==> src/rtl/pc_pkg.sv <==
// Shared types and constants for the program-counter unit.
package pc_pkg;

  // Next-PC source, listed in increasing priority order after Seq.
  typedef enum logic [2:0] {
    Seq,
    Br,
    Jmp,
    Ret,
    Jr
  } pc_src_e;

  // Byte distance between consecutive instruction words.
  localparam int unsigned PC_STEP = 4;

endpackage

==> src/rtl/ras_stack.sv <==
// Circular return-address stack. A push into a full stack overwrites the
// oldest entry. Over/underflow raise a sticky error. Entry storage is not
// reset; it is only observable once something has been pushed.
module ras_stack
  import pc_pkg::*;
#(
  parameter int unsigned WIDTH     = 32,
  parameter int unsigned RAS_DEPTH = 4
) (
  input  logic             clk,
  input  logic             rst,
  input  logic             push,
  input  logic             pop,
  input  logic [WIDTH-1:0] din,
  output logic [WIDTH-1:0] top,
  output logic             empty,
  output logic             full,
  output logic             err
);

  localparam int unsigned PtrW = $clog2(RAS_DEPTH);
  localparam logic [PtrW-1:0] PtrOne = PtrW'(1);
  localparam logic [PtrW:0]   CntOne = (PtrW+1)'(1);
  localparam logic [PtrW:0]   CntMax = (PtrW+1)'(RAS_DEPTH);

  logic [WIDTH-1:0] mem [RAS_DEPTH];

  // sp_q points at the next free slot; the top entry sits just below it.
  logic [PtrW-1:0] sp_q, sp_d;
  logic [PtrW:0]   cnt_q, cnt_d;
  logic            err_q, err_d;
  logic            we;
  logic [PtrW-1:0] waddr;
  logic [PtrW-1:0] top_idx;

  assign top_idx = sp_q - PtrOne;
  assign top     = mem[top_idx];
  assign empty   = (cnt_q == '0);
  assign full    = (cnt_q == CntMax);
  assign err     = err_q;

  // Next-state for pointer, count and sticky error, plus the write port.
  always_comb begin
    sp_d  = sp_q;
    cnt_d = cnt_q;
    err_d = err_q;
    we    = 1'b0;
    waddr = sp_q;
    if (pop && push) begin
      if (empty) begin
        // Failed pop, then an ordinary push into the empty stack.
        err_d = 1'b1;
        we    = 1'b1;
        sp_d  = sp_q + PtrOne;
        cnt_d = CntOne;
      end else begin
        // Pop then push collapses into replacing the top entry.
        we    = 1'b1;
        waddr = top_idx;
      end
    end else if (push) begin
      we   = 1'b1;
      sp_d = sp_q + PtrOne;
      if (full) begin
        err_d = 1'b1;
      end else begin
        cnt_d = cnt_q + CntOne;
      end
    end else if (pop) begin
      if (empty) begin
        err_d = 1'b1;
      end else begin
        sp_d  = top_idx;
        cnt_d = cnt_q - CntOne;
      end
    end
  end

  // Pointer, count and error registers.
  always_ff @(posedge clk or posedge rst) begin
    if (rst) begin
      sp_q  <= '0;
      cnt_q <= '0;
      err_q <= 1'b0;
    end else begin
      sp_q  <= sp_d;
      cnt_q <= cnt_d;
      err_q <= err_d;
    end
  end

  // Entry storage, deliberately without reset.
  always_ff @(posedge clk) begin
    if (we) begin
      mem[waddr] <= din;
    end
  end

endmodule

==> src/rtl/pc_unit.sv <==
// Program counter with branch, pseudo-direct jump, register jump and a
// return-address stack for predicted returns.
module pc_unit
  import pc_pkg::*;
#(
  parameter int unsigned      WIDTH     = 32,
  parameter int unsigned      RAS_DEPTH = 4,
  parameter logic [WIDTH-1:0] RESET_VEC = '0
) (
  input  logic             clk,
  input  logic             rst,
  input  logic             stall,
  input  logic             br,
  input  logic             br_ne,
  input  logic             zero,
  input  logic [WIDTH-1:0] br_off,
  input  logic             jmp,
  input  logic [WIDTH-7:0] jaddr,
  input  logic             call,
  input  logic             jr,
  input  logic [WIDTH-1:0] jr_addr,
  input  logic             ret,
  output logic [WIDTH-1:0] pc,
  output logic [WIDTH-1:0] pc4,
  output logic             redirect,
  output logic             ras_empty,
  output logic             ras_full,
  output logic             ras_err
);

  logic [WIDTH-1:0] pc_q, pc_d;
  logic             redirect_q, redirect_d;
  pc_src_e          src;
  logic             br_taken;
  logic             ras_push, ras_pop;
  logic [WIDTH-1:0] ras_top;

  assign pc       = pc_q;
  assign pc4      = pc_q + WIDTH'(PC_STEP);
  assign redirect = redirect_q;
  assign br_taken = br & (zero ^ br_ne);

  // A lone call is meaningless; jr pre-empts both push and pop.
  assign ras_push = ~stall & ~jr & jmp & call;
  assign ras_pop  = ~stall & ~jr & ret;

  // Priority source select and next-PC mux.
  always_comb begin
    src = Seq;
    if (jr) begin
      src = Jr;
    end else if (ret) begin
      src = Ret;
    end else if (jmp) begin
      src = Jmp;
    end else if (br_taken) begin
      src = Br;
    end

    pc_d = pc4;
    unique case (src)
      Jr:      pc_d = {jr_addr[WIDTH-1:2], 2'b00};
      Ret:     pc_d = ras_empty ? jr_addr : ras_top;
      Jmp:     pc_d = {pc4[WIDTH-1:WIDTH-4], jaddr, 2'b00};
      Br:      pc_d = pc4 + (br_off << 2);
      default: pc_d = pc4;
    endcase

    redirect_d = (src != Seq);
    if (stall) begin
      pc_d       = pc_q;
      redirect_d = 1'b0;
    end
  end

  // PC and redirect registers.
  always_ff @(posedge clk or posedge rst) begin
    if (rst) begin
      pc_q       <= RESET_VEC;
      redirect_q <= 1'b0;
    end else begin
      pc_q       <= pc_d;
      redirect_q <= redirect_d;
    end
  end

  ras_stack #(
    .WIDTH     (WIDTH),
    .RAS_DEPTH (RAS_DEPTH)
  ) u_ras (
    .clk   (clk),
    .rst   (rst),
    .push  (ras_push),
    .pop   (ras_pop),
    .din   (pc4),
    .top   (ras_top),
    .empty (ras_empty),
    .full  (ras_full),
    .err   (ras_err)
  );

endmodule

==> config.mk <==
export PLATFORM = asap7
export DESIGN_NAME = pc_unit
export DESIGN_NICKNAME = d
export VERILOG_FILES = /design/src/rtl/pc_pkg.sv /design/src/rtl/ras_stack.sv /design/src/rtl/pc_unit.sv
export SDC_FILE = /design/constraint.sdc
export NUM_CORES = 1
export LEC_CHECK = 0
export BUFFER_PORTS_ARGS = -buffer_cell BUFx2_ASAP7_75t_R
export CAP_MARGIN = 20
export CORE_MARGIN = 0.75
export CORE_UTILIZATION = 40
export CORNER = WC
export CTS_BUF_LIST = BUFx2_ASAP7_75t_R
export DETAILED_ROUTE_END_ITERATION = 10
export PLACE_DENSITY_LB_ADDON = 0.25
export SETUP_SLACK_MARGIN = 5.0
export SLEW_MARGIN = 0
export SYNTH_ARGS = -nofsm -noshare
export SYNTH_HDL_FRONTEND = slang
export SYNTH_HIERARCHICAL = 1
export SYNTH_MINIMUM_KEEP_SIZE = 0
export SYNTH_SLANG_ARGS = --single-unit
export TNS_END_PERCENT = 20
==> constraint.sdc <==
# times in ps, capacitances in fF
create_clock -name clk -period 855 [get_ports clk]
set_clock_uncertainty 20 [all_clocks]
set_input_delay 42.75 -clock clk [delete_from_list [all_inputs] [get_ports clk]]
set_output_delay 42.75 -clock clk [all_outputs]
set_load 1 [all_outputs]
==> asap7_excerpts/config.mk <==
# Some lines of asap7/config.mk
# A value set with ?= is a default, which the design's own settings replace.
export DONT_USE_CELLS          = *x1p*_ASAP7* *xp*_ASAP7*
export DONT_USE_CELLS          += SDF* ICG*
export MIN_ROUTING_LAYER       ?= M2
export MIN_CLK_ROUTING_LAYER   ?= M4
export MAX_ROUTING_LAYER       ?= M7
==> asap7_excerpts/tech.lef <==
# Some lines of asap7/lef/asap7_tech_1x_201209.lef
LAYER M1
  TYPE ROUTING ;
  DIRECTION VERTICAL ;
  PITCH 0.036 ;
  WIDTH 0.018 ;
END M1
LAYER M2
  TYPE ROUTING ;
  DIRECTION HORIZONTAL ;
  WIDTH 0.018 ;
  PITCH 0.045 0.036 ;
END M2
LAYER M3
  TYPE ROUTING ;
  DIRECTION VERTICAL ;
  PITCH 0.036 ;
  WIDTH 0.018 ;
END M3
LAYER M4
  TYPE ROUTING ;
  DIRECTION HORIZONTAL ;
  PITCH 0.048 ;
  WIDTH 0.024 ;
END M4
LAYER M5
  TYPE ROUTING ;
  DIRECTION VERTICAL ;
  PITCH 0.048 ;
  WIDTH 0.024 ;
END M5
LAYER M6
  TYPE ROUTING ;
  DIRECTION HORIZONTAL ;
  PITCH 0.064 ;
  WIDTH 0.032 ;
END M6
LAYER M7
  TYPE ROUTING ;
  DIRECTION VERTICAL ;
  PITCH 0.064 ;
  WIDTH 0.032 ;
  TYPE ROUTING ;
  DIRECTION VERTICAL ;
END M7
# Some lines of asap7/lef/asap7sc7p5t_28_R_1x_220121a.lef
SITE asap7sc7p5t
  CLASS CORE ;
  SIZE 0.054 BY 0.270 ;
END asap7sc7p5t
==> asap7_excerpts/setRC.tcl <==
# Some lines of asap7/setRC.tcl
# Resistance in kohm and capacitance in fF, per um of wire. Final timing uses extracted values instead.
set_layer_rc -layer M2 -resistance 4.62311E-02 -capacitance 1.84542E-01
set_layer_rc -layer M3 -resistance 3.63251E-02 -capacitance 1.53955E-01
set_layer_rc -layer M4 -resistance 2.03083E-02 -capacitance 1.89434E-01
set_layer_rc -layer M5 -resistance 1.93005E-02 -capacitance 1.71593E-01
set_layer_rc -layer M6 -resistance 1.18619E-02 -capacitance 1.76146E-01
set_layer_rc -layer M7 -resistance 1.25311E-02 -capacitance 1.47030E-01
set_wire_rc -signal -resistance 3.23151E-02 -capacitance 1.73323E-01
set_wire_rc -clock -resistance 5.13971E-02 -capacitance 1.44549E-01
==> asap7_excerpts/cells.lib <==
/* Parts of the Liberty data used for synthesis and timing (excerpt, values as in the source).
   Cells: for some kinds of gate, the type with the most total area after synthesis of run 1. It
   also covers part of the worst setup path after layout of run 1. Delay tables are given for some
   arcs of that path. Units and nominal conditions, the same in each file, are given once.
   Everything else is left out. */
/* asap7/lib/NLDM/asap7sc7p5t_AO_RVT_SS_nldm_211120.lib.gz */
library (asap7sc7p5t_AO_RVT_SS_nldm_211120) {
  delay_model : table_lookup;
  capacitive_load_unit (1,ff);
  leakage_power_unit : "1pW";
  time_unit : "1ps";
  voltage_unit : "1V";
  nom_temperature : 100;
  nom_voltage : 0.63;
  operating_conditions (PVT_0P63V_100C) {
    process : 1;
    temperature : 100;
    voltage : 0.63;
  }
  cell (AO21x1_ASAP7_75t_R) {
    area : 0.08748;
    leakage_power () {
      value : 1595.57;
    }
    pin (Y) {
      direction : output;
      function : "(A1 * A2) + (B)";
    }
    pin (A1) {
      direction : input;
      capacitance : 0.514506;
      rise_capacitance : 0.514506;
      fall_capacitance : 0.50706;
    }
    pin (A2) {
      direction : input;
      capacitance : 0.528252;
      rise_capacitance : 0.528014;
      fall_capacitance : 0.528252;
    }
    pin (B) {
      direction : input;
      capacitance : 0.529141;
      rise_capacitance : 0.525341;
      fall_capacitance : 0.529141;
    }
  }
}
/* asap7/lib/NLDM/asap7sc7p5t_INVBUF_RVT_SS_nldm_220122.lib.gz */
library (asap7sc7p5t_INVBUF_RVT_SS_nldm_211120) {
  lu_table_template (delay_template_7x7_x1) {
    variable_1 : input_net_transition;
    variable_2 : total_output_net_capacitance;
  }
  cell (BUFx2_ASAP7_75t_R) {
    area : 0.0729;
    leakage_power () {
      value : 1885.9;
    }
    pin (Y) {
      direction : output;
      function : "A";
      timing () {
        related_pin : "A";
        timing_sense : positive_unate;
        timing_type : combinational;
        cell_fall (delay_template_7x7_x1) {
          index_1 ("5, 10, 20, 40, 80, 160, 320");
          index_2 ("1.44, 2.88, 5.76, 11.52, 23.04, 46.08, 92.16");
          values ( \
            "27.6902, 32.3373, 40.2369, 54.6986, 82.7959, 138.678, 250.223", \
            "29.3422, 33.9744, 41.8852, 56.3616, 84.4575, 140.361, 251.908", \
            "32.9584, 37.607, 45.5072, 60.0092, 88.1342, 144.035, 255.588", \
            "39.9892, 44.6455, 52.5143, 66.8659, 94.9252, 150.788, 262.339", \
            "51.0861, 56.051, 64.2226, 78.8034, 106.827, 162.144, 273.686", \
            "65.5947, 71.0918, 79.6918, 94.6481, 122.853, 178.479, 288.892", \
            "84.2326, 90.3932, 99.7744, 115.247, 143.56, 199.475, 310.949" \
          );
        }
      }
    }
    pin (A) {
      direction : input;
      capacitance : 0.5065;
      rise_capacitance : 0.5065;
      fall_capacitance : 0.506375;
    }
  }
}
/* asap7/lib/NLDM/asap7sc7p5t_SEQ_RVT_SS_nldm_220123.lib */
library (asap7sc7p5t_SEQ_RVT_SS_nldm_220123) {
  cell (DFFHQNx1_ASAP7_75t_R) {
    area : 0.2916;
    leakage_power () {
      value : 3148.24;
    }
    pin (QN) {
      direction : output;
      function : "IQN";
    }
    pin (CLK) {
      direction : input;
      capacitance : 0.446638;
      rise_capacitance : 0.446567;
      fall_capacitance : 0.446638;
    }
    pin (D) {
      direction : input;
      capacitance : 0.524726;
      rise_capacitance : 0.524726;
      fall_capacitance : 0.518657;
    }
    ff (IQN,IQNN) {
      clocked_on : "CLK";
      next_state : "!D";
    }
  }
}
/* asap7/lib/NLDM/asap7sc7p5t_SIMPLE_RVT_SS_nldm_211120.lib.gz */
library (asap7sc7p5t_SIMPLE_RVT_SS_nldm_211120) {
  lu_table_template (delay_template_7x7_x1) {
    variable_1 : input_net_transition;
    variable_2 : total_output_net_capacitance;
  }
  cell (AND2x2_ASAP7_75t_R) {
    area : 0.08748;
    pin (Y) {
      direction : output;
      function : "(A * B)";
      timing () {
        related_pin : "A";
        timing_sense : positive_unate;
        timing_type : combinational;
        cell_fall (delay_template_7x7_x1) {
          index_1 ("5, 10, 20, 40, 80, 160, 320");
          index_2 ("1.44, 2.88, 5.76, 11.52, 23.04, 46.08, 92.16");
          values ( \
            "29.7527, 34.4868, 42.5076, 57.0719, 85.2622, 141.189, 252.828", \
            "31.3607, 36.1011, 44.1189, 58.6922, 86.8876, 142.822, 254.451", \
            "34.9035, 39.6551, 47.6741, 62.2518, 90.4581, 146.419, 258.05", \
            "42.3114, 47.0452, 55.0957, 69.66, 97.8873, 153.835, 265.47", \
            "54.4402, 59.4088, 67.629, 82.23, 110.448, 166.352, 277.993", \
            "70.7507, 76.2048, 84.874, 99.809, 128.063, 183.918, 295.538", \
            "92.7815, 98.9218, 108.398, 123.932, 152.463, 208.434, 320.044" \
          );
        }
      }
    }
    pin (A) {
      direction : input;
      capacitance : 0.447496;
      rise_capacitance : 0.447496;
      fall_capacitance : 0.437154;
    }
    pin (B) {
      direction : input;
      capacitance : 0.490388;
      rise_capacitance : 0.489888;
      fall_capacitance : 0.490388;
    }
  }
  cell (NAND2x1_ASAP7_75t_R) {
    area : 0.08748;
    leakage_power () {
      value : 1019.9;
    }
    pin (Y) {
      direction : output;
      function : "(!A) + (!B)";
    }
    pin (A) {
      direction : input;
      capacitance : 0.924899;
      rise_capacitance : 0.924899;
      fall_capacitance : 0.89242;
    }
    pin (B) {
      direction : input;
      capacitance : 0.924444;
      rise_capacitance : 0.924352;
      fall_capacitance : 0.924444;
    }
  }
}
## Word-level counts from Yosys, hierarchy flattened

Memories as Yosys holds them, arrays and structs flattened.
Cells that the tools add are included.

- Input bits: 100
- Output and inout port bits: 68
- Memories kept: 1
- RAM bits: 128
- Logic and storage cells: 64
- Flip-flop bits (word level): 39

Memories:

| name | depth | bits a word | read ports | clocked after memory_dff | write ports | RTL line | source |
|---|---|---|---|---|---|---|---|
| u_ras.mem | 4 | 32 | 1 | 0 | 1 | ras_stack.sv:26 | `logic [WIDTH-1:0] mem [RAS_DEPTH];` |

- Reduce and logical (&&, ||, !) cells: 7
- Bitwise logic cells: 8
- Multiplexer cells: 28
- Equality and inequality tests: 9
- Add/sub/neg operators: 6

Operators with widths:

| operator | count |
|---|---|
| $pmux 32 s4 | 1 |
| $add 32x3->32 const B | 1 |
| $add 32x32->32 | 1 |
| $mux 32 | 1 |
| $mux 3 | 7 |
| $mux 2 | 8 |
| $mux 1 | 11 |
| $eq 3x2->1 const B | 2 |
| $eq 3x3->1 const B | 2 |
| $ne 3x3->1 const B | 2 |
| $reduce_bool 3->1 | 2 |
| $and 1x1->1 | 5 |
| $reduce_and 2->1 | 2 |
| $reduce_and 4->1 | 1 |
| $add 3x1->3 const B | 1 |
| $eq 3x1->1 const B | 1 |
| $logic_not 3->1 | 1 |
| $ne 3x1->1 const B | 1 |
| $sub 3x1->3 const B | 1 |
| $add 2x1->2 const B | 1 |
| $ne 2x2->1 const B | 1 |
| $not 1->1 | 2 |
| $sub 2x1->2 const B | 1 |
| $logic_and 1x1->1 | 1 |
| $xor 1x1->1 | 1 |

## Logic depth before layout (Yosys ltp)

Gate-level depths: netlist of run 1.

- Depth after elaboration: 8
- Gate-level depth with buffers: 15
- Gate-level depth less buffers: 13

## By module

The synthesis of run 1 kept the hierarchy.

By module, submodules not included:

| module | area each (µm²) | instances | sequential area each (µm²) | cells each |
|---|---|---|---|---|
| ras_stack | 107.659 | 1 | 39.599 | 823 |
| pc_unit | 88.209 | 1 | 12.510 | 745 |

## Worst setup path before layout of run 1

Ideal clock, no wire load.

- Kind: register to register
- From: reg pc_q[2], in the netlist pc[2]
- To: reg pc_q[26], in the netlist pc[26]
- Arrival time: 804.4 ps
- Cell stages (with the launch flop): 15
- Library setup time: 33.0 ps
- Setup slack: -2.4 ps
- Buffers on the path: 3
- Required time: 802.0 ps
- Path through: DFFASRHQNx1 -> BUFx4f -> OR5x1 -> OR4x1 -> OR4x1 -> BUFx6f -> XNOR2x1 -> XNOR2x1 -> AO32x1 -> OA211x2 -> AOI221x1 -> XNOR2x1 -> AO21x1 -> OA211x2 -> BUFx3

- Cells in the longest elaborated chain, start to end: 3

Ends and longest elaborated chain:

| element | RTL line | source |
|---|---|---|
| start: declaration | pc_unit.sv:31 | `logic [WIDTH-1:0] pc_q, pc_d;` |
| start signal: assignment | pc_unit.sv:82 | `pc_q <= pc_d;` |
| $add 32x3->32 | pc_unit.sv:39 | `assign pc4 = pc_q + WIDTH'(PC_STEP);` |
| net pc4[20] | pc_unit.sv:24 | `output logic [WIDTH-1:0] pc4,` |
| $add 32x32->32 | pc_unit.sv:65 | `Br: pc_d = pc4 + (br_off << 2);` |
| $pmux 32 s4 | pc_unit.sv:61 | `unique case (src)` |

The timed path passes the listed nets, and every way through them passes these cells.
A chain may end at the register's enable or synchronous reset.

## Worst setup path in the final report of run 1

- From: reg pc_q[3], in the netlist pc[3]
- To: reg pc_q[27], in the netlist pc[27]

- Cells in the longest elaborated chain, start to end: 3

Ends and longest elaborated chain:

| element | RTL line |
|---|---|
| $add 32x3->32 * | pc_unit.sv:39 |
| $add 32x32->32 | pc_unit.sv:65 |
| $pmux 32 s4 * | pc_unit.sv:61 |

Every way passes the cells marked *; elsewhere a longest branch is shown, timed or not.

## Use of the excerpt's cells after synthesis of run 1

Cells by type:

| library cell | count | area (µm²) |
|---|---|---|
| DFFHQNx1 | 128 | 37.325 |
| AO21x1 | 130 | 11.372 |
| BUFx2 | 117 | 8.529 |
| NAND2x1 | 97 | 8.486 |
| AND2x2 | 44 | 3.849 |
| types not in the excerpt (44) | 1052 | 126.307 |
| all cells | 1568 | 195.868 |

## Slew, load and delay along the final worst setup path of run 1

Loads are pin plus wire capacitance. Wire resistance can move a delay away from a plain table lookup.

- Kind: register to register
- Launch clock arrival: 144.0 ps

Arcs:

| library cell | pins | edge in and out | wire delay to the input (ps) | slew at the input (ps) | load (fF) | cell delay (ps) | output arrival (ps) |
|---|---|---|---|---|---|---|---|
| DFFASRHQNx1 | CLK -> QN | rise -> fall | 0.0 | 86.0 | 1.15 | 110.6 | 254.6 |
| OR5x1 | E -> Y | fall -> fall | 0.1 | 40.4 | 1.80 | 86.7 | 341.3 |
| OR4x1 | D -> Y | fall -> fall | 0.2 | 38.4 | 3.55 | 82.5 | 424.1 |
| OR4x1 | D -> Y | fall -> fall | 1.0 | 53.4 | 1.76 | 73.3 | 498.4 |
| BUFx2 | A -> Y | fall -> fall | 0.0 | 34.1 | 2.12 | 40.0 | 538.4 |
| BUFx2 | A -> Y | fall -> fall | 0.2 | 18.8 | 4.63 | 41.4 | 580.1 |
| AND3x1 | C -> Y | fall -> fall | 1.1 | 32.3 | 2.42 | 40.5 | 621.6 |
| OR2x2 | B -> Y | fall -> fall | 0.3 | 30.2 | 1.15 | 40.9 | 662.9 |
| AND2x2 | A -> Y | fall -> fall | 0.1 | 16.0 | 1.55 | 33.8 | 696.8 |
| AO221x1 | A2 -> Y | fall -> fall | 0.1 | 17.1 | 2.76 | 61.0 | 757.8 |
| AO21x1 | A1 -> Y | fall -> fall | 0.6 | 40.5 | 2.29 | 49.3 | 807.7 |
| AO21x1 | A1 -> Y | fall -> fall | 0.2 | 31.4 | 1.03 | 39.3 | 847.3 |
| XOR2x2 | B -> Y | fall -> rise | 0.1 | 18.6 | 0.68 | 49.6 | 897.0 |
| AO21x1 | A2 -> Y | rise -> rise | 0.1 | 14.6 | 0.60 | 26.6 | 923.6 |
| BUFx2 | A -> Y | rise -> rise | 0.0 | 16.4 | 0.72 | 25.9 | 949.6 |

- Arrival time: 949.7 ps
- Required time: 955.7 ps
- Setup slack: 6.0 ps

==> qor.yml, run 1 <==
sta:
  fmax_mhz: 1180
  slew_headroom_pct: 18.7
  worst_pin_slew_ps: 260
  fin_crit_ps: 849
  report.final.slew_viol_count: 0
  setup_viol: 0
  rsz0062_at_grt: "yes"
  finalCritPeriodShare_pct: 99.3
  hold_viol_final: 0
  whs_ps: 16.7
  fin_ws_ps: 5.98
cts:
  cts_buffer_depth: 2
  cts_max_level: 4
  cts_made_buffers: 17
  clk_latency_ps: 145
  cts_tree: "done"
  cts_root_buf: "BUFx2"
  path_clk_slew_ps: 86
  clock-sinks: 167
floorplan:
  ios: 168
  die_y_um: 23.6
  row_count: 81
  initial_core_util_pct: 40.6
  dieArea_um2: 558
  coreArea_um2: 483
  die_w_um: 23.6
yosys:
  ys_warn_count: 33
  avgSynthCellArea_um2: 0.125
  async_flop_share_pct: 23.4
  synthesis.area_um2: 196
  synth.most_common_cell: "INVx1"
  ys_ff_latch: 167
  synth_ff_type: "DFFHQNx1"
  yosysSeqAreaShare_pct: 26.6
  synth_common_cells: "INVx1 (180), AO21x1 (130), DFFHQNx1 (128), BUFx2 (117), NAND2x1 (97)"
  synth_area_leaders: "DFFHQNx1 (19%), DFFASRHQNx1 (7.5%), AO21x1 (5.8%)"
  yosys.area.top_type_share_pct: 19.1
  syn_inst: 1568
  yosysUniqueCellTypes: 49
  synth_area_leader_cell: "DFFHQNx1"
pwr:
  power_density_mw_per_mm2: 5100
  ir_worst_vdd_v: 0.00255
  leakage_nw: 2280
route:
  wl_m2_mm: 2.07
  wire_per_inst_um: 2.69
  remaining_drc_errors: 0
  dr_wl_m3_mm: 2.73
  drt_iter0_markers: 558
  dr.pass1.iters: 4
  via_per_inst: 8.43
  num_vias: 17200
  postRouteAntennaNets: 0
  routed_wl_mm: 5.48
  wl_m4_um: 521
grt:
  m4_usage_pct: 2.04
  grt_use_m3_pct: 23.8
  use_m2_pct: 27.3
  track_usage_pct: 11.5
  busiest_layer: "M2"
  grt_pass1_wl_mm: 8.16
  grt_pass1_vias: 15000
  grt_max_degree: 87
  grt-ovfl-total: 0
min_path:
  hp-class: "input port to flop"
  hold_path_depth: 5
finish:
  fill_cells: 2440
  final_util_pct: 46.4
  num_antenna_cells: 0
  drive_gt1_share_pct: 39.6
  nets: 1965
  synthToLayoutAreaGrowth_pct: 14.5
status:
  status: "completed"
placement:
  numPortBuffers: 165
  hpwl_mm: 3.84
  place_congestion: 0.572
  pre_cts_ws_ps: 24.5
critical_path:
  crit_required_ps: 956
  end_kind: "flop"
  cp_max_fo: 6
  start_kind: "flop"
  crit_type: "flop to flop"
  arrival_ps: 950
  ff2ff_path_depth: 14
flow_run:
  max_cap_viol_count: 0
[layout by cell type, fill, tap and decap left out, types with 45 or more instances in the layout]
master	netlist	layout
AO32x1	63	63
AOI21x1	45	45
DFFHQNx1	128	128
BUFx2	117	372
OA211x2	54	54
NAND2x1	97	97
XNOR2x2	52	52
AND3x1	74	74
AO21x1	130	129
INVx1	180	175
OR3x1	71	70
NOR2x1	67	66
[stage by stage]
stage	area, um^2	setup TNS [ps]	std cells	power (mW)
after detailed placement	209	0	1860	1.01
after global routing	224	-4.21	2037	1.19
after floorplan	198	-1.68	1605	0.909
after global placement	209	0	1860	1.00
final	224	0	2037	1.14
after CTS	222	-2.75	2016	1.14
[state kept, by name (all words and copies together) (netlist names)]
signal and cells:
redirect 1, pc 32, u_ras/mem 128, u_ras/cnt_q 3
u_ras/err 1, u_ras/sp_q 2
[worst paths after layout]
kind | from | end | slack [ps]
worst max-delay path | pc[3] | pc[27] | 6
worst max register to register | pc[3] | pc[27] | 6
worst min-delay path | jmp | pc[21] | 17
min in group asynchronous | rst | u_ras/cnt_q[1] | 34
max in group asynchronous | rst | pc[14] | 664
worst min register to register | u_ras/mem[2][20] | u_ras/mem[2][20] | 54
[cells by family after synthesis]
logic type | after synthesis | share of synthesized area, %
adders and majority gates | 21 | 1.52
other | 2 | 0.0447
DFF | 167 | 26.6
buffers and inverters | 313 | 9.39
xor gates and xnor gates | 68 | 5.62
and+or+nand+nor | 448 | 21.0
AOI/OAI and AO/OA | 549 | 35.8
[critical path, cell delays in order, from the launching register on]
cell	delay (ps)
DFFASRHQNx1	111
OR5x1	87
OR4x1	83
OR4x1	73
BUFx2	40
BUFx2	41
AND3x1	41
OR2x2	41
AND2x2	34
AO221x1	61
AO21x1	49
AO21x1	39
XOR2x2	50
AO21x1	27
BUFx2	26
[what timing repair did]
| item | CTS | global route |
|---|---|---|
| resized for setup | 4 | 11 |
| endpoints found under the hold margin | 72 | 18 |
| setup buffers | 0 | 6 |
| setup endpoints to repair | 4 | 17 |
| pin swaps | 1 | 8 |
| hold buffers | 124 | 15 |
[cell type report]
type | count | area (um^2) | share of cell area [%]
Multi-Input combinational cell | 1086 | 126 | 56.0
Sequential cell | 167 | 52.1 | 23.2
Timing Repair Buffer | 370 | 27.4 | 12.2
Inverter | 181 | 8.06 | 3.60
Tap cell | 162 | 4.72 | 2.11
Clock inverter | 15 | 3.41 | 1.52
Tie cell | 39 | 1.71 | 0.761
Clock buffer | 17 | 1.24 | 0.553
[per-layer routing]
metal / share of wire, % / vias to the layer above
M1: - / 6314
M2: 38 / 9555
M3: 50 / 1140
M4: 9.5 / 155
M5: 2.9 / 0
M6: 0 / 0
M7: 0 / -
[power by group]
group / leakage [nW] / total, mW / switching, mW / internal [mW]
Sequential: 475 / 0.360 / 0.0607 / 0.299
Combinational: 1750 / 0.672 / 0.345 / 0.325
Clock: 49.6 / 0.112 / 0.0821 / 0.0297
Power figures use the tool's default switching activity.
==> run 2: changes to the inputs <==
--- a/config.mk
+++ b/config.mk
@@ -5,6 +5,7 @@
 export SDC_FILE = /design/constraint.sdc
 export NUM_CORES = 1
 export LEC_CHECK = 0
+export ABC_AREA = 1
 export BUFFER_PORTS_ARGS = -buffer_cell BUFx2_ASAP7_75t_R
 export CAP_MARGIN = 20
 export CORE_MARGIN = 0.75
@@ -12,6 +13,7 @@
 export CORNER = WC
 export CTS_BUF_LIST = BUFx2_ASAP7_75t_R
 export DETAILED_ROUTE_END_ITERATION = 10
+export MAX_ROUTING_LAYER = M5
 export PLACE_DENSITY_LB_ADDON = 0.25
 export SETUP_SLACK_MARGIN = 5.0
 export SLEW_MARGIN = 0
==> run 2 against run 1 <==
  * Critical path depth rose by 2
  * Setup slack improved by 21 ps
  * Die area rose by 11%
  * Maximum frequency grew 2.6%
  * Critical path type unchanged
==> qor.yml, run 2 <==
status:
  status: "completed"
sta:
  fin_crit_ps: 828
  worst_pin_slew_ps: 266
  fin_ws_ps: 27.4
  hold_viol_final: 0
  setup_viol: 0
  whs_ps: 13.8
  finalCritPeriodShare_pct: 96.8
  report.final.slew_viol_count: 0
  setup_tns_ps: 0
  fmax_mhz: 1210
  slew_headroom_pct: 16.8
  rsz0062_at_grt: "yes"
route:
  remaining_drc_errors: 0
  num_vias: 16600
  drt_iter0_markers: 267
  postRouteAntennaNets: 0
  dr.pass1.iters: 4
  routed_wl_mm: 5.50
  via_per_inst: 7.26
  wire_per_inst_um: 2.41
pwr:
  swShare_pct: 48.9
  power_mw: 1.17
  leakage_nw: 2370
  ir_worst_vdd_v: 0.00234
  p_seq_share_pct: 30.9
  switching_power_mw: 0.571
  clockPowerShare_pct: 8.2
  internal_power_mw: 0.595
  power_density_mw_per_mm2: 4730
  pwr-share-comb_pct: 60.9
finish:
  drive_gt1_share_pct: 31.8
  final_common_cell: "BUFx2"
  synthToLayoutAreaGrowth_pct: 13.3
  final_util_pct: 45.6
  num_antenna_cells: 0
  final_cell_count_no_fill: 2280
  largest_reg_flops: 128
  nets: 2198
  regMostFlops: "u_ras/mem"
  design_area_um2: 247
  fill_cells: 2835
  final_cell_mix: "BUFx2 (432), INVx1 (262), OAI21x1 (205)"
floorplan:
  die_w_um: 24.9
  die_y_um: 24.9
  ios: 168
  coreArea_um2: 542
  row_count: 86
  initial_core_util_pct: 40.3
  dieArea_um2: 618
cts:
  cts_root_buf: "BUFx2"
  cts_max_level: 4
  clk_latency_ps: 144
  cts_buffer_depth: 2
  cts_made_buffers: 17
  cts_tree: "done"
  path_clk_slew_ps: 78
  clock-sinks: 167
placement:
  pre_cts_ws_ps: 58.2
  place_congestion: 0.651
  dp.cells: 2015
  place_area_um2: 227
  hpwl_mm: 4.08
  numPortBuffers: 165
yosys:
  synth.most_common_cell: "INVx1"
  yosys.area.top_type_share_pct: 17.1
  yosysUniqueCellTypes: 45
  synth_common_cells: "INVx1 (264), OAI21x1 (205), NAND2x1 (187), NAND3x1 (163), DFFHQNx1 (128)"
  synthesis.area_um2: 218
  async_flop_share_pct: 23.4
  ys_ff_latch: 167
  synth_area_leader_cell: "DFFHQNx1"
  yosysSeqAreaShare_pct: 23.9
  syn_inst: 1716
  synth_ff_type: "DFFHQNx1"
  synth_area_leaders: "DFFHQNx1 (17%), NAND3x1 (12%), OAI21x1 (11%)"
  ys_warn_count: 33
  avgSynthCellArea_um2: 0.127
critical_path:
  arrival_ps: 920
  end_kind: "flop"
  cp_max_fo: 6
  crit_type: "flop to flop"
  start_kind: "flop"
  crit_required_ps: 947
grt:
  grt_max_degree: 65
  track_usage_pct: 14.0
  grt_pass1_wl_mm: 8.33
  grt-ovfl-total: 0
  grt_pass1_vias: 15400
flow_run:
  max_cap_viol_count: 0
min_path:
  hp-class: "input port to flop"
[run 2: power by group through the flow]
stage | clock, mW | combinational [mW] | sequential [mW]
3_3_place_gp | 0 | 0.667 | 0.372
2_1_floorplan | 0 | 0.619 | 0.356
6_report | 0.0964 | 0.712 | 0.361
4_1_cts | 0.0980 | 0.700 | 0.365
3_5_place_dp | 0 | 0.673 | 0.373
5_1_grt | 0.104 | 0.747 | 0.366
[run 2: timing repair]
action,CTS,global route
resized for setup,0,1
endpoints found under the hold margin,75,12
endpoints found under the setup margin,0,12
setup buffers,0,28
hold buffers,191,14
[run 2: path summary, 6_finish.rpt]
path,from,end,slack (ps),cells past startpoint
setup / recovery,pc[3],pc[24],27,16
min in group asynchronous,rst,u_ras/err,25,7
hold reg to reg,u_ras/mem[2][19],u_ras/mem[2][19],71,3
max in group asynchronous,rst,pc[31],637,8
setup reg to reg,pc[3],pc[24],27,16
hold / removal,br_off[6],pc[8],14,7
[run 2: final cells by class]
type	count	area, um^2	share of cell area [%]
multi-input cells	1161	140	56.8
flip-flops and latches	167	52.1	21.1
repair buffers	437	32.8	13.3
inverters	272	12.1	4.90
well taps	172	5.02	2.03
tie cells	39	1.71	0.690
clock inverters	14	1.65	0.667
clock buffers	18	1.31	0.531
[run 2: worst max-delay path: stages, from the launching register on]
cell and delay, ps:
DFFASRHQNx1 125, NOR2x2 47, NAND2x2 57, NOR2x1 56
XOR2x2 74, XNOR2x2 65, INVx1 22, NAND2x1 23
NAND2x1 28, OAI21x1 34, OAI21x1 38, AOI211x1 50
AOI21x1 32, OAI21x1 30, AOI22x1 25, BUFx2 36
BUFx2 25
[run 2: logic make-up (layout without fill, tap and decap cells)]
family | count (synthesis) | in the layout | synth area share, %
buffers and inverters | 386 | 741 | 11.7
and+or+nand+nor | 667 | 667 | 35.7
DFF | 167 | 167 | 23.9
AOI/OAI and AO/OA | 458 | 458 | 26.0
xor gates and xnor gates | 30 | 30 | 2.21
other | 2 | 39 | 0.0401
adders and majority gates | 6 | 6 | 0.461
[run 2: routing by layer]
| layer | global-route usage, % | wire, um | vias up |
|---|---|---|---|
| M1 | - | - | 6391 |
| M2 | 24.9 | 2150 | 9197 |
| M3 | 22.6 | 2760 | 839 |
| M4 | 2.59 | 468 | 135 |
| M5 | 1.86 | 115 | 0 |
| M6 | - | 0 | 0 |
| M7 | - | 0 | - |
==> run 3: changes to the inputs <==
--- a/config.mk
+++ b/config.mk
@@ -19,7 +19,5 @@
 export SLEW_MARGIN = 0
 export SYNTH_ARGS = -nofsm -noshare
 export SYNTH_HDL_FRONTEND = slang
-export SYNTH_HIERARCHICAL = 1
-export SYNTH_MINIMUM_KEEP_SIZE = 0
 export SYNTH_SLANG_ARGS = --single-unit
 export TNS_END_PERCENT = 20
==> run 3 against run 2 <==
  * Synthesized cell count down 14%
  * Critical path depth is 1 higher
  * Via count shrank 12%
  * Critical path type unchanged
  * Hold slack worse by 1.8 ps
  * Final cell count down 12%
  * Register-to-register slack worse by 2 ps
  * Maximum frequency shrank 0.29%
  * Sequential share of layout area rose by 3.7 points
  * Critical endpoint is now pc[31]
  * Global-route usage rose by 0.71 points
  * Synthesized area shrank 19%
  * Die area is 18% lower
  * Utilization is 2.5 points higher
==> qor.yml, run 3 <==
sta:
  finalCritPeriodShare_pct: 97.1
  rsz0062_at_grt: "yes"
  worst_pin_slew_ps: 273
  fin_crit_ps: 830
  fmax_mhz: 1200
  whs_ps: 12.1
  report.final.slew_viol_count: 0
  fin_ws_ps: 25.0
  setup_viol: 0
  slew_headroom_pct: 14.8
  hold_viol_final: 0
  setup_tns_ps: 0
route:
  routed_wl_mm: 4.78
  wl_m4_um: 406
  dr_wl_m3_mm: 2.36
  wl_m2_mm: 1.87
  wire_per_inst_um: 2.38
  dr.pass1.iters: 4
  postRouteAntennaNets: 0
  num_vias: 14600
  via_per_inst: 7.23
  drt_iter0_markers: 266
  remaining_drc_errors: 0
yosys:
  synth_common_cells: "NOR2x1 (228), INVx1 (182), AO21x1 (181), DFFHQNx1 (128), NAND2x1 (118)"
  synth-simple-area-share_pct: 27.1
  yosysUniqueCellTypes: 42
  synth.most_common_cell: "NOR2x1"
  yosysSeqAreaShare_pct: 29.4
  synthesis.area_um2: 177
  async_flop_share_pct: 23.4
  synth_area_leader_cell: "DFFHQNx1"
  ys_ff_latch: 167
  synth_area_leaders: "DFFHQNx1 (21%), NOR2x1 (11%), AO21x1 (8.9%)"
  syn_inst: 1476
  synth_compound_area_share_pct: 32.0
  synth_fa_ha_area_share_pct: 0.674
  synth_comb_area_leader: "compound AO/OA/AOI/OAI gates"
  synth_ff_type: "DFFHQNx1"
  avgSynthCellArea_um2: 0.120
  synthXorXnorAreaFrac_pct: 2.90
  yosys.area.top_type_share_pct: 21.0
  ys_warn_count: 1
pwr:
  swShare_pct: 41.8
  clockPowerShare_pct: 8.6
  pwr-share-comb_pct: 55.8
  leakage_nw: 2060
  p_seq_share_pct: 35.5
  internal_power_mw: 0.657
  ir_worst_vdd_v: 0.00145
  switching_power_mw: 0.472
  power_mw: 1.13
  power_density_mw_per_mm2: 5380
critical_path:
  worst-path-buf-inv: 1
  end_kind: "flop"
  cp_max_fo: 7
  crit_type: "flop to flop"
  crit_family: "simple AND/OR/NAND/NOR gates"
  crit_required_ps: 947
  cp_cell_sequence: "NOR2x1 > NAND2x1 > NOR2x1 > NAND2x2 > NOR2x1 > NAND2x1 > NAND3x1 > NAND2x1 > NOR2x1 > NAND2x1 > NOR2x1 > NAND2x1 > NAND3x1 > AOI21x1 > AOI21x1 > BUFx2 > OAI21x1"
  cp_slowest_stage_delay_ps: 137
  arrival_ps: 922
  start_kind: "flop"
  slowest_stage: "DFFASRHQNx1"
floorplan:
  die_y_um: 22.6
  ios: 168
  row_count: 77
  die_w_um: 22.6
  dieArea_um2: 509
  coreArea_um2: 437
  initial_core_util_pct: 40.6
finish:
  final_util_pct: 48.1
  final_common_cell: "BUFx2"
  final_cell_mix: "BUFx2 (398), NOR2x1 (227), AO21x1 (181)"
  regMostFlops: "u_ras.mem"
  largest_reg_flops: 128
  drive_gt1_share_pct: 33.4
  final_cell_count_no_fill: 2013
  design_area_um2: 210
  nets: 1948
  num_antenna_cells: 0
  synthToLayoutAreaGrowth_pct: 18.4
cts:
  clk_latency_ps: 144
  cts_max_level: 4
  cts_made_buffers: 17
  cts_tree: "done"
  path_clk_slew_ps: 81
  clock-sinks: 167
  cts_buffer_depth: 2
  cts_root_buf: "BUFx2"
grt:
  grt_pass1_vias: 13400
  grt_pass1_wl_mm: 7.21
  track_usage_pct: 14.7
  grt_max_degree: 47
  grt-ovfl-total: 0
placement:
  pre_cts_ws_ps: 61.6
  dp.cells: 1784
  place_congestion: 0.696
  hpwl_mm: 3.67
  numPortBuffers: 165
  place_area_um2: 192
min_path:
  hp-class: "input port to flop"
status:
  status: "completed"
flow_run:
  max_cap_viol_count: 0
[run 3: cell types whose count changed after synthesis, moves of 69 or more]
cell,previous run,this run
AO21x1,36,181
INVx1,264,182
NAND2x1,187,118
NAND2x2,88,18
NAND3x1,163,20
NOR2x1,124,228
OAI21x1,205,81
[run 3: power groups by stage]
stage	Clock [mW]	Sequential (mW)	Combinational, mW
floorplan	0	0.396	0.508
global placement	0	0.409	0.594
detailed placement	0	0.411	0.596
CTS	0.0990	0.403	0.625
global route	0.106	0.408	0.664
finish	0.0977	0.402	0.632
[run 3: layout make-up]
| type | instances | area [um^2] |
|---|---|---|
| Tap cell | 154 | 4.49 |
| Timing Repair Buffer | 389 | 28.5 |
| Clock buffer | 17 | 1.24 |
| Clock inverter | 15 | 2.29 |
| Sequential cell | 167 | 52.1 |
| Inverter | 189 | 8.44 |
| Tie cell | 39 | 1.71 |
| Multi-Input combinational cell | 1043 | 111 |
| Fill cell | 2341 | 227 |
[run 3: path summary, 6_finish.rpt]
check / start / slack [ps] / depth (start not counted) / end
setup / recovery: pc[12] / 25 / 17 / pc[31]
hold / removal: jr_addr[12] / 12 / 7 / pc[12]
setup reg to reg: pc[12] / 25 / 17 / pc[31]
hold reg to reg: u_ras.mem[1][9] / 83 / 2 / u_ras.mem[1][9]
max in group asynchronous: rst / 674 / 7 / pc[14]
min in group asynchronous: rst / 18 / 7 / u_ras.sp_q[1]
[run 3: cell families after synthesis]
group,Yosys count
DFF,167
other,1
and+or+nand+nor,501
buffers and inverters,265
xor gates and xnor gates,32
adders and majority gates,8
AOI/OAI and AO/OA,502
[run 3: repair_timing]
action | CTS | global route
setup buffers | 0 | 18
hold endpoints to repair | 72 | 6
gates resized for setup | 0 | 1
hold buffers | 173 | 6
endpoints found under the setup margin | 0 | 11
[run 3: layer usage]
layer  share of wire (%)  vias to the layer above  GRT usage [%]
M4                   8.5                      159           2.34
M3                    49                      798           23.6
M1                     -                     5636              -
M7                     0                        -              -
M6                     0                        0              -
M2                    39                     7965           26.2
M5                   2.9                        0           2.47
[run 3: worst register-to-register path, stage delays in order (launching register included)]
cell and delay [ps]:
DFFASRHQNx1 137, NOR2x1 43, NAND2x1 45, NOR2x1 43
NAND2x2 49, NOR2x1 54, NAND2x1 47, NAND3x1 37
NAND2x1 58, NOR2x1 48, NAND2x1 39, NOR2x1 31
NAND2x1 36, NAND3x1 24, AOI21x1 22, AOI21x1 19
BUFx2 32, OAI21x1 17
